## src/rtl/pc_branch_unit_pkg.sv

```systemverilog
// rtl/pc_branch_unit_pkg.sv - branch opcode encodings and condition helpers
package pc_branch_unit_pkg;

    typedef enum logic [2:0] {
        COND_B   = 3'b000,
        COND_BEQ = 3'b001,
        COND_BNE = 3'b010,
        COND_BLT = 3'b011,
        COND_BLE = 3'b100,
        COND_RET = 3'b101,
        COND_BLX = 3'b110,
        COND_BL  = 3'b111
    } cond_e;

    function automatic logic cond_taken(cond_e c, logic n, logic v, logic z);
        logic t;
        t = 1'b0;
        case (c)
            COND_B, COND_RET, COND_BLX, COND_BL: t = 1'b1;
            COND_BEQ: t = z;
            COND_BNE: t = !z;
            COND_BLT: t = (n != v);
            COND_BLE: t = (n != v) || z;
            default:  t = 1'b0;
        endcase
        return t;
    endfunction

    function automatic logic cond_is_call(cond_e c);
        return (c == COND_BL) || (c == COND_BLX);
    endfunction

endpackage

```

## src/rtl/pc_branch_unit_ras_stack.sv

```systemverilog
// rtl/pc_branch_unit_ras_stack.sv - circular return-address stack with sticky error flags
module ras_stack #(
    parameter int PC_W      = 9,
    parameter int RAS_DEPTH = 4
) (
    input  logic            clk,
    input  logic            reset,
    input  logic            push,
    input  logic            pop,
    input  logic [PC_W-1:0] din,
    output logic [PC_W-1:0] dout,
    output logic            empty,
    output logic            full,
    output logic            ovf,
    output logic            unf
);

    localparam int AW = $clog2(RAS_DEPTH);

    logic [PC_W-1:0] mem [RAS_DEPTH];
    logic [AW-1:0]   sp;
    logic [AW:0]     count;

    assign empty = (count == '0);
    assign full  = (count == (AW+1)'(RAS_DEPTH));
    assign dout  = mem[sp - AW'(1)];

    // sp always names the next write slot, so when full it also names the oldest entry
    always_ff @(posedge clk or posedge reset) begin
        if (reset) begin
            sp    <= '0;
            count <= '0;
            ovf   <= 1'b0;
            unf   <= 1'b0;
        end else if (push) begin
            sp <= sp + AW'(1);
            if (full) begin
                ovf <= 1'b1;
            end else begin
                count <= count + (AW+1)'(1);
            end
        end else if (pop) begin
            if (empty) begin
                unf <= 1'b1;
            end else begin
                sp    <= sp - AW'(1);
                count <= count - (AW+1)'(1);
            end
        end
    end

    always_ff @(posedge clk) begin
        if (push && !reset) begin
            mem[sp] <= din;
        end
    end

endmodule

```

## src/rtl/pc_branch_unit.sv

```systemverilog
// rtl/pc_branch_unit.sv - program counter with conditional branches, calls and returns
module pc_branch_unit
    import pc_branch_unit_pkg::*;
#(
    parameter int              PC_W      = 9,
    parameter int              RAS_DEPTH = 4,
    parameter logic [PC_W-1:0] RESET_PC  = '0
) (
    input  logic            clk,
    input  logic            reset,
    input  logic            exec,
    input  logic            inc,
    input  logic [2:0]      cond,
    input  logic [PC_W-1:0] sximm8,
    input  logic [PC_W-1:0] rd_val,
    input  logic            V,
    input  logic            N,
    input  logic            Z,
    output logic [PC_W-1:0] pc,
    output logic            taken,
    output logic [PC_W-1:0] link,
    output logic            ras_empty,
    output logic            ras_full,
    output logic            ras_ovf,
    output logic            ras_unf
);

    cond_e           op;
    logic            br_taken;
    logic            push;
    logic            pop;
    logic [PC_W-1:0] target;
    logic [PC_W-1:0] ras_top;

    assign op = cond_e'(cond);

    always_comb begin
        br_taken = exec && cond_taken(op, N, V, Z);
        push     = exec && cond_is_call(op);
        pop      = exec && (op == COND_RET);
        target   = pc + sximm8;
        if (op == COND_BLX) begin
            target = rd_val;
        end else if (op == COND_RET) begin
            // returning with nothing on the stack falls back to the register target
            target = ras_empty ? rd_val : ras_top;
        end
    end

    always_ff @(posedge clk or posedge reset) begin
        if (reset) begin
            pc    <= RESET_PC;
            taken <= 1'b0;
            link  <= '0;
        end else begin
            taken <= br_taken;
            if (br_taken) begin
                pc <= target;
            end else if (!exec && inc) begin
                pc <= pc + PC_W'(1);
            end
            if (push) begin
                link <= pc;
            end
        end
    end

    ras_stack #(
        .PC_W      (PC_W),
        .RAS_DEPTH (RAS_DEPTH)
    ) u_ras (
        .clk   (clk),
        .reset (reset),
        .push  (push),
        .pop   (pop),
        .din   (pc),
        .dout  (ras_top),
        .empty (ras_empty),
        .full  (ras_full),
        .ovf   (ras_ovf),
        .unf   (ras_unf)
    );

endmodule

```

## config.mk

```make
export PLATFORM = asap7
export DESIGN_NAME = pc_branch_unit
export DESIGN_NICKNAME = d
export VERILOG_FILES = /design/src/rtl/pc_branch_unit_pkg.sv /design/src/rtl/pc_branch_unit_ras_stack.sv /design/src/rtl/pc_branch_unit.sv
export SDC_FILE = /design/constraint.sdc
export NUM_CORES = 1
export LEC_CHECK = 0
export ABC_CLOCK_PERIOD_IN_PS = 925
export BUFFER_PORTS_ARGS = -buffer_cell BUFx2_ASAP7_75t_R
export CORE_ASPECT_RATIO = 0.6
export CORE_MARGIN = 1
export CORE_UTILIZATION = 57
export CORNER = WC
export DETAILED_ROUTE_END_ITERATION = 10
export HOLD_SLACK_MARGIN = 12.0
export MAX_ROUTING_LAYER = M5
export PLACE_DENSITY_LB_ADDON = 0.3
export SYNTH_ARGS = -nofsm -noshare
export SYNTH_HDL_FRONTEND = slang
export SYNTH_SLANG_ARGS = --single-unit
```

## constraint.sdc

```tcl
# times in ps, capacitances in fF
create_clock -name clk -period 925 [get_ports clk]
set_input_delay 231.25 -clock clk [delete_from_list [all_inputs] [get_ports clk]]
set_output_delay 231.25 -clock clk [all_outputs]
set_load 1 [all_outputs]
```

==> flow_metrics.env, run 1 <==
export IMPL_critical_path_class="reg -> reg"
export IMPL_cpPeakStageDelay_ps=137
export IMPL_yosysMostFrequentCell="NAND2x1"
export IMPL_vias=4346
export IMPL_stdcell_area_um2=63.4
export IMPL_m4_length_um=145
export IMPL_area_delta_synth_final_pct=10.6
export IMPL_core_area_um2=97.6
export IMPL_clk_latency_ps=92
export IMPL_cp_num_buf_inv=2
export IMPL_grt_total_usage_pct=13.2
export IMPL_synthTopCellsByCount="73 x NAND2x1, 57 x OA21x2, 55 x INVx1"
export IMPL_io_buffers=50
export IMPL_hp_class="reg -> reg"
export IMPL_ys_seq_area_share_pct=35.5
export IMPL_cts_sinks=62
export IMPL_die_x_um=14.9
export IMPL_drc=0
export IMPL_worstMarginPinSlew_ps=253
export IMPL_ys_warn_count=1
export IMPL_p_per_area_nw_per_um2=5650
export IMPL_dp_slack_ps=213
export IMPL_grt_pass1_vias=3904
export IMPL_p_leak_nw=637
export IMPL_drt_m2_wl_um=501
export IMPL_numCtsBuffers=9
export IMPL_grt_overflow_total=0
export IMPL_synth_compound_area_share_pct=28.1
export IMPL_hold_viol_final=0
export IMPL_fmax_mhz=1450
export IMPL_post_route_min_period_ps=690
export IMPL_htreeDepth=3
export IMPL_io_pin_count=51
export IMPL_cts_hold_buf=0
export IMPL_min_from="u_ras.mem[2][6]"
export IMPL_async_reset_ff_share_pct=41.9
export IMPL_antenna_cells=0
export IMPL_synth_xor_area_share_pct=5.04
export IMPL_num_nets_final=540
export IMPL_crit_top_cell="AO21x1"
export IMPL_syn_area_um2=57.3
export IMPL_first_iter_violations=93
export IMPL_maxSlewHeadroom_pct=21.1
export IMPL_hpwl_um=883
export IMPL_ys_types=41
export IMPL_reg2reg_slack_ps=235
export IMPL_fin_tns_setup_ps=0
export IMPL_netlist_instances=449
export IMPL_peakVddDrop_mv=1.48
export IMPL_reg2reg_from="pc[0]"
export IMPL_synth_comb_area_leader="compound AO/OA/AOI/OAI gates"
export IMPL_cts_root_buf="BUFx4"
export IMPL_wl_m3_um=518
export IMPL_clockBufferDepth=2
export IMPL_rsz0062_at_grt="no"
export IMPL_crit_family="compound AO/OA/AOI/OAI gates"
export IMPL_fp_dieH_um=9.77
export IMPL_rows=28
export IMPL_grt_max_degree=33
export IMPL_synth_area_per_cell_um2=0.128
export IMPL_whs_ps=97.7
export IMPL_placed_cell_area_um2=61.5
export IMPL_place_gp_congestion=0.660
export IMPL_critical_path_slowest_cell="DFFASRHQNx1"
export IMPL_crit_path_end_kind="flop"
export IMPL_ys_seq_elements=62
export IMPL_min_path_cells=2
export IMPL_r2r_cells=11
export IMPL_wl_mm=1.19
export IMPL_setup_slack_ps=235
export IMPL_hold_end="u_ras.mem[2][6]"
export IMPL_synth_simple_area_share_pct=21.1
export IMPL_crit_chain="INVx1, AND2x2, FAx1, INVx1, FAx1, XNOR2x2, XNOR2x2, AO21x1, AO21x1, OA211x2, AO21x1"
export IMPL_first_pass_iters=4
export IMPL_synth_top_area_cell="DFFHQNx1"
export IMPL_cap_violations=0
export IMPL_yosys_top_cells_area="DFFHQNx1 18%, DFFASRHQNx1 17%, NAND2x1 11%, OA21x2 10%, OA211x2 5.1%"
export IMPL_viasPerCell=7.61
export IMPL_ctsResizeCount=0
export IMPL_cp_start_kind="flop"
export IMPL_skew_ps=6.55
export IMPL_yosysTopAreaCellShare_pct=18.3
export IMPL_cts_setup_buffers=0
export IMPL_rr_endpoint="pc[3]"
export IMPL_cp_arrival_ps=775
export IMPL_drt_wirelength_per_cell_um=2.09
export IMPL_clk_pin_slew_ps=35
export IMPL_grt_first_pass_wirelength_mm=1.91
export IMPL_setup_viol=0
export IMPL_crit_fanout=8
export IMPL_synthAdderAreaFrac_pct=1.40
export IMPL_die_area_um2=146
export IMPL_cts_tree="done"
export IMPL_layout_worst_path_cycle_share_pct=74.5
export IMPL_floorplan_initialDensity_pct=58.7
export IMPL_status="completed"
export IMPL_drive_gt1_share_pct=39.0
export IMPL_crit_required_ps=1010
export IMPL_synth_ff_type="DFFHQNx1"
export IMPL_detail_route_antenna_nets=0
export IMPL_slew_viol_final=0
metrics by stage:
stage / util [%] / cells / power, mW
2_1_floorplan: - / 474 / 0.284
3_3_place_gp: 63.0 / 555 / 0.304
3_5_place_dp: 63.0 / 555 / 0.306
4_1_cts: 65.0 / 571 / 0.357
5_1_grt: 65.0 / 571 / 0.370
6_report: 65.0 / 571 / 0.358
logic make-up after synthesis:
group,Yosys count
buffers and inverters,86
DFF,62
other,1
and+or+nand+nor,135
adders and majority gates,5
AOI/OAI and AO/OA,142
xor gates and xnor gates,18
metal layers:
layer  global-route usage [%]  up-vias  part of all wire [%]
M1                          -     1621                     -
M2                       26.4     2370                    42
M3                       17.6      312                    43
M4                       3.31       43                    12
M5                       2.45        0                   2.4
M6                          -        0                     0
M7                          -        -                     0
where the power goes:
| part | internal (mW) | total (mW) | switching [mW] |
|---|---|---|---|
| Clock | 0.0289 | 0.0521 | 0.0232 |
| Combinational | 0.0944 | 0.170 | 0.0752 |
| Sequential | 0.108 | 0.136 | 0.0274 |
| Total | 0.231 | 0.358 | 0.126 |
flip-flops by register name, indices dropped and copies added, names as in the netlist:
name,cells
link,9
pc,9
taken,1
u_ras.count,3
u_ras.mem,36
u_ras.ovf,1
u_ras.sp,2
u_ras.unf,1
layout by cell type, fill, tap and decap left out, types with 10 or more instances in the layout:
cell type / count
AND3x1: 11
AO21x1: 25
BUFx2: 54
DFFASRHQNx1: 26
DFFHQNx1: 36
INVx1: 56
NAND2x1: 73
OA211x2: 25
OA21x2: 57
OR2x2: 10
OR3x1: 13
TIEHIx1: 26
XNOR2x2: 14
worst max path at each step:
stage | start | endpoint | slack, ps | cells past startpoint
floorplan | sximm8[0] | pc[3] | 281 | 10
global placement | sximm8[0] | pc[5] | 227 | 11
detailed placement | sximm8[0] | pc[3] | 213 | 11
CTS | pc[0] | pc[3] | 241 | 11
global route | pc[0] | pc[5] | 219 | 11
finish | pc[0] | pc[3] | 235 | 11
final cells by class:
class                      instances  area (µm²)
clock inverter                     3       0.190
clock buffer                      13        1.75
inverter                          58        2.58
multi-input combinational        300        31.9
tie                               26        1.14
sequential                        62        20.4
tap                               56        1.63
timing repair buffer              53        3.86
fill                             541        34.2
tightest hold or removal path: cells and delay by family, from the launching register on:
kind	cells	cell delay, ps
flops	1	81
compound gates	1	24
simple gates	1	16
No activity file was read; power rests on OpenSTA's default activity.
==> inputs of run 2 (changes only) <==
ABC_CLOCK_PERIOD_IN_PS = 680   (was 925)
clock period = 680 ps   (was 925 ps; I/O delays follow)
==> run 2 against run 1 <==
Compared with the run above:
- clock skew shrank 0.72 ps
- largest cell class unchanged
- first-iteration DRC count grew 31%
- highest routed layer unchanged
- via count shrank 0.51%
==> flow_metrics.env, run 2 (synthesis gave the netlist of run 1 again) <==
export IMPL_status="completed"
export IMPL_hpwl_um=896
export IMPL_fin_tns_setup_ps=0
export IMPL_mostFrequentLayoutCell="NAND2x1"
export IMPL_crit_fanout=8
export IMPL_p_leak_nw=645
export IMPL_maxSlewHeadroom_pct=20.6
export IMPL_largest_register="u_ras.mem"
export IMPL_post_route_util_pct=65.6
export IMPL_detail_route_antenna_nets=0
export IMPL_clk_pin_slew_ps=32
export IMPL_wl_m3_um=525
export IMPL_worstMarginPinSlew_ps=254
export IMPL_drc=0
export IMPL_clk_latency_ps=92
export IMPL_final_cell_mix="73 x NAND2x1, 61 x BUFx2, 57 x OA21x2, 55 x INVx1, 36 x DFFHQNx1"
export IMPL_whs_ps=97.6
export IMPL_first_iter_violations=122
export IMPL_min_path_cells=2
export IMPL_slew_viol_final=0
export IMPL_rows=28
export IMPL_cts_sinks=62
export IMPL_grt_pass1_vias=3935
export IMPL_skew_ps=5.83
export IMPL_largest_registers="u_ras.mem (36), link (9), pc (9)"
export IMPL_peakVddDrop_mv=2.00
export IMPL_num_nets_final=547
export IMPL_drt_m2_wl_um=487
export IMPL_clockBufferDepth=2
export IMPL_rr_endpoint="pc[3]"
export IMPL_htreeDepth=3
export IMPL_grt_max_degree=33
export IMPL_drive_gt1_share_pct=40.0
export IMPL_numCtsBuffers=9
export IMPL_fmax_mhz=1700
export IMPL_post_route_min_period_ps=590
export IMPL_first_pass_iters=4
export IMPL_setup_viol=0
export IMPL_cts_setup_buffers=0
export IMPL_m4_length_um=169
export IMPL_crit_path_end_kind="output port"
export IMPL_die_x_um=14.9
export IMPL_reg2reg_from="pc[1]"
export IMPL_cts_tree="done"
export IMPL_p_total_uw=493
export IMPL_die_area_um2=146
export IMPL_vias=4324
export IMPL_place_gp_congestion=0.652
export IMPL_cts_root_buf="BUFx4"
export IMPL_largest_register_ffs=36
export IMPL_antenna_cells=0
export IMPL_layout_worst_path_cycle_share_pct=86.8
export IMPL_hold_viol_final=0
export IMPL_min_from="u_ras.mem[0][8]"
export IMPL_critical_path_class="reg -> out"
export IMPL_grt_total_usage_pct=13.4
export IMPL_rsz0062_at_grt="no"
export IMPL_cts_hold_buf=0
export IMPL_hold_end="u_ras.mem[0][8]"
export IMPL_io_buffers=50
export IMPL_viasPerCell=7.48
export IMPL_grt_first_pass_wirelength_mm=1.94
export IMPL_r2r_cells=10
export IMPL_cap_violations=0
export IMPL_cp_arrival_ps=420
export IMPL_grt_overflow_total=0
export IMPL_floorplan_initialDensity_pct=58.7
export IMPL_fp_dieH_um=9.77
export IMPL_crit_required_ps=510
export IMPL_core_area_um2=97.6
export IMPL_cp_start_kind="flop"
export IMPL_reg2reg_slack_ps=114
export IMPL_p_per_area_nw_per_um2=7700
export IMPL_area_delta_synth_final_pct=11.7
export IMPL_hp_class="reg -> reg"
export IMPL_ctsResizeCount=0
export IMPL_drt_wirelength_per_cell_um=2.10
export IMPL_io_pin_count=51
export IMPL_wl_mm=1.21
-- run 2: cell count changes in the layout (fill, tap and decap cells not counted), sizes merged --
cell | previous run | this run
BUF | 66 | 74
INV | 61 | 60
-- run 2: stage by stage --
step,cell area [µm²],cells,setup slack (ps)
floorplan,58.4,474,97.4
global placement,62.0,562,49.0
detailed placement,62.0,562,43.5
CTS,64.0,578,89.8
global route,64.0,578,66.0
finish,64.0,578,90.1
-- run 2: worst max-delay path by stage --
| stage | end | startpoint | depth (start not counted) | slack [ps] |
|---|---|---|---|---|
| floorplan | pc[3] | sximm8[0] | 10 | 97 |
| global placement | pc[3] | sximm8[0] | 11 | 49 |
| detailed placement | pc[3] | sximm8[0] | 11 | 43 |
| CTS | ras_empty | u_ras.count[1] | 4 | 90 |
| global route | ras_empty | u_ras.count[1] | 4 | 66 |
| finish | ras_empty | u_ras.count[1] | 4 | 90 |
-- run 2: critical path, stage by stage, from the launching register on --
cell and delay [ps]:
DFFASRHQNx1 112, INVx1 46, OR3x1 83, INVx2 47, BUFx2 40
-- run 2: where the power goes --
group | internal [mW] | leakage [nW] | switching, mW
Combinational | 0.131 | 428 | 0.110
Clock | 0.0411 | 35.8 | 0.0321
Sequential | 0.147 | 182 | 0.0309
Total | 0.319 | 645 | 0.173
-- run 2: routing by layer --
layer,up-vias,part of all wire (%),GRT usage (%)
M7,-,0,-
M6,0,0,-
M5,0,2.5,2.45
M4,41,14,3.64
M3,360,43,17.9
M2,2288,40,26.8
M1,1635,-,-
-- run 2: cell type report --
class	instances	area [µm²]
fillers	543	33.6
multi-input cells	300	31.9
flip-flops and latches	62	20.4
repair buffers	60	4.37
inverters	58	2.58
clock buffers	14	1.87
well taps	56	1.63
tie cells	26	1.14
clock inverters	2	0.146
==> inputs of run 3 (changes only) <==
ABC_AREA = 1   (was default)
==> run 3 against run 2 <==
Compared with the run above:
- sequential cell count did not move
- die area rose by 3.4%
- setup slack improved by 41 ps
- combinational power rose by 4%
- design area rose by 3.5%
- utilization fell by 1.4 points
- critical path depth rose by 7
- sequential power barely moved
- critical endpoint is now pc[7]
==> flow_metrics.env, run 3 <==
export IMPL_status="completed"
export IMPL_p_total_uw=502
export IMPL_crit_family="buffers and inverters"
export IMPL_crit_required_ps=743
export IMPL_grt_total_usage_pct=12.7
export IMPL_io_pin_count=51
export IMPL_die_x_um=15.2
export IMPL_io_buffers=50
export IMPL_synthTopCellsByCount="74 x INVx1, 66 x NOR2x1, 51 x AO21x1"
export IMPL_fp_dieH_um=9.92
export IMPL_htreeDepth=3
export IMPL_syn_area_um2=59.6
export IMPL_cts_setup_buffers=0
export IMPL_ys_types=34
export IMPL_ys_seq_area_share_pct=34.1
export IMPL_drive_gt1_share_pct=25.6
export IMPL_cap_violations=0
export IMPL_synth_area_per_cell_um2=0.123
export IMPL_clk_pin_slew_ps=33
export IMPL_crit_chain="INVx1, AND2x2, FAx1, INVx1, FAx1, INVx1, NAND3x1, NAND3x1, AOI21x1, OAI21x1, AOI21x1"
export IMPL_grt_overflow_total=0
export IMPL_largest_registers="u_ras.mem (36), link (9), pc (9)"
export IMPL_drt_wirelength_per_cell_um=1.85
export IMPL_stdcell_area_um2=66.2
export IMPL_maxSlewHeadroom_pct=19.8
export IMPL_largest_register="u_ras.mem"
export IMPL_grt_max_degree=27
export IMPL_cts_tree="done"
export IMPL_vias=4162
export IMPL_async_reset_ff_share_pct=41.9
export IMPL_fin_tns_setup_ps=0
export IMPL_cp_start_kind="flop"
export IMPL_crit_path_end_kind="flop"
export IMPL_skew_ps=6.35
export IMPL_core_area_um2=103
export IMPL_largest_register_ffs=36
export IMPL_final_cell_mix="73 x INVx1, 66 x NOR2x1, 59 x BUFx2, 51 x AO21x1, 36 x DFFHQNx1"
export IMPL_synth_top_area_cell="DFFHQNx1"
export IMPL_place_gp_congestion=0.632
export IMPL_floorplan_initialDensity_pct=57.8
export IMPL_netlist_instances=485
export IMPL_rsz0062_at_grt="no"
export IMPL_first_pass_iters=3
export IMPL_grt_pass1_vias=3916
export IMPL_m4_length_um=104
export IMPL_cts_root_buf="BUFx4"
export IMPL_critical_path_slowest_cell="DFFASRHQNx1"
export IMPL_hp_class="reg -> reg"
export IMPL_cts_hold_buf=0
export IMPL_worstMarginPinSlew_ps=257
export IMPL_synth_ff_type="DFFHQNx1"
export IMPL_setup_viol=0
export IMPL_crit_fanout=5
export IMPL_viasPerCell=6.79
export IMPL_mostFrequentLayoutCell="INVx1"
export IMPL_antenna_cells=0
export IMPL_numCtsBuffers=9
export IMPL_p_per_area_nw_per_um2=7580
export IMPL_placed_cell_area_um2=64.2
export IMPL_num_nets_final=580
export IMPL_yosysTopAreaCellShare_pct=17.6
export IMPL_hold_viol_final=0
export IMPL_yosys_top_cells_area="DFFHQNx1 18%, DFFASRHQNx1 17%, NOR2x1 9.7%, AO21x1 7.5%, OAI21x1 6.7%"
export IMPL_peakVddDrop_mv=1.90
export IMPL_grt_first_pass_wirelength_mm=1.87
export IMPL_wl_m3_um=506
export IMPL_cp_arrival_ps=612
export IMPL_crit_top_cell="INVx1"
export IMPL_die_area_um2=151
export IMPL_critical_path_class="reg -> reg"
export IMPL_hpwl_um=877
export IMPL_post_route_min_period_ps=549
export IMPL_whs_ps=82.0
export IMPL_ys_warn_count=1
export IMPL_drt_m2_wl_um=496
export IMPL_p_leak_nw=669
export IMPL_cts_sinks=62
export IMPL_fill_cells=563
export IMPL_clk_latency_ps=91
export IMPL_first_iter_violations=102
export IMPL_cp_num_buf_inv=3
export IMPL_detail_route_antenna_nets=0
export IMPL_area_delta_synth_final_pct=11.0
export IMPL_ctsResizeCount=0
export IMPL_layout_worst_path_cycle_share_pct=80.7
export IMPL_clockBufferDepth=2
export IMPL_slew_viol_final=0
export IMPL_yosysMostFrequentCell="INVx1"
export IMPL_rows=29
export IMPL_ys_seq_elements=62
export IMPL_drc=0
export IMPL_wl_mm=1.14
export IMPL_cpPeakStageDelay_ps=92
export IMPL_fmax_mhz=1820
[run 3: cell count changes in the layout (fill, tap and decap cells not counted), moves of 18 or more]
cell,previous run,this run
NOR2x1,3,66
AOI21x1,4,31
OA21x2,57,18
INVx1,55,73
OA211x2,25,0
AO21x1,25,51
OAI21x1,6,34
NAND2x1,73,26
[run 3: logic make-up after synthesis]
logic type,share of synthesized area (%)
AND/OR/NAND/NOR,21.4
XOR/XNOR,5.92
other,0.0734
buffers and inverters,10.1
adder cells (fa/ha/maj),0.685
AO/OA/AOI/OAI,27.7
flip-flops,34.1
[run 3: area by class of cell]
class | instances | area [µm²] | area share (%)
multi-input combinational | 313 | 33.2 | 50.1
sequential | 62 | 20.4 | 30.7
timing repair buffer | 57 | 4.16 | 6.28
inverter | 81 | 3.66 | 5.53
clock buffer | 15 | 1.94 | 2.93
tap | 58 | 1.69 | 2.56
clock inverter | 1 | 0.0729 | 0.110
tie | 26 | 1.14 | 1.72
[run 3: worst paths after layout]
kind                       startpoint             end  slack (ps)  depth (start not counted)
max                             pc[0]           pc[7]         131                         11
min                         u_ras.unf       u_ras.unf          82                          1
max reg2reg                     pc[0]           pc[7]         131                         11
min reg2reg                 u_ras.unf       u_ras.unf          82                          1
max in group asynchronous       reset         link[4]         479                          3
min in group asynchronous       reset  u_ras.count[2]         153                          3
[run 3: power breakdown]
group | switching (mW) | internal, mW | leakage [nW]
Combinational | 0.136 | 0.113 | 463
Sequential | 0.0318 | 0.148 | 170
Clock | 0.0311 | 0.0417 | 35.7
Total | 0.199 | 0.302 | 669
[run 3: metrics by stage]
stage	std cells	worst slack (ps)	util (%)
after floorplan	510	112	-
after global placement	597	76.9	62.2
after detailed placement	597	71.1	62.2
after CTS	613	132	64.2
after global routing	613	102	64.2
final	613	131	64.2
[run 3: worst reg2reg max path: stages (launching register included)]
cell,delay (ps)
DFFASRHQNx1,92
INVx1,39
AND2x2,47
FAx1,60
INVx1,52
FAx1,57
INVx1,45
NAND3x1,46
NAND3x1,23
AOI21x1,22
OAI21x1,21
AOI21x1,18
[run 3: routing by layer]
| layer | part of all wire, % | GRT usage [%] | vias up |
|---|---|---|---|
| M5 | 2.6 | 2.56 | 0 |
| M4 | 9.1 | 3.27 | 38 |
| M1 | - | - | 1644 |
| M7 | 0 | - | - |
| M6 | 0 | - | 0 |
| M3 | 45 | 17.6 | 200 |
| M2 | 44 | 24.3 | 2280 |
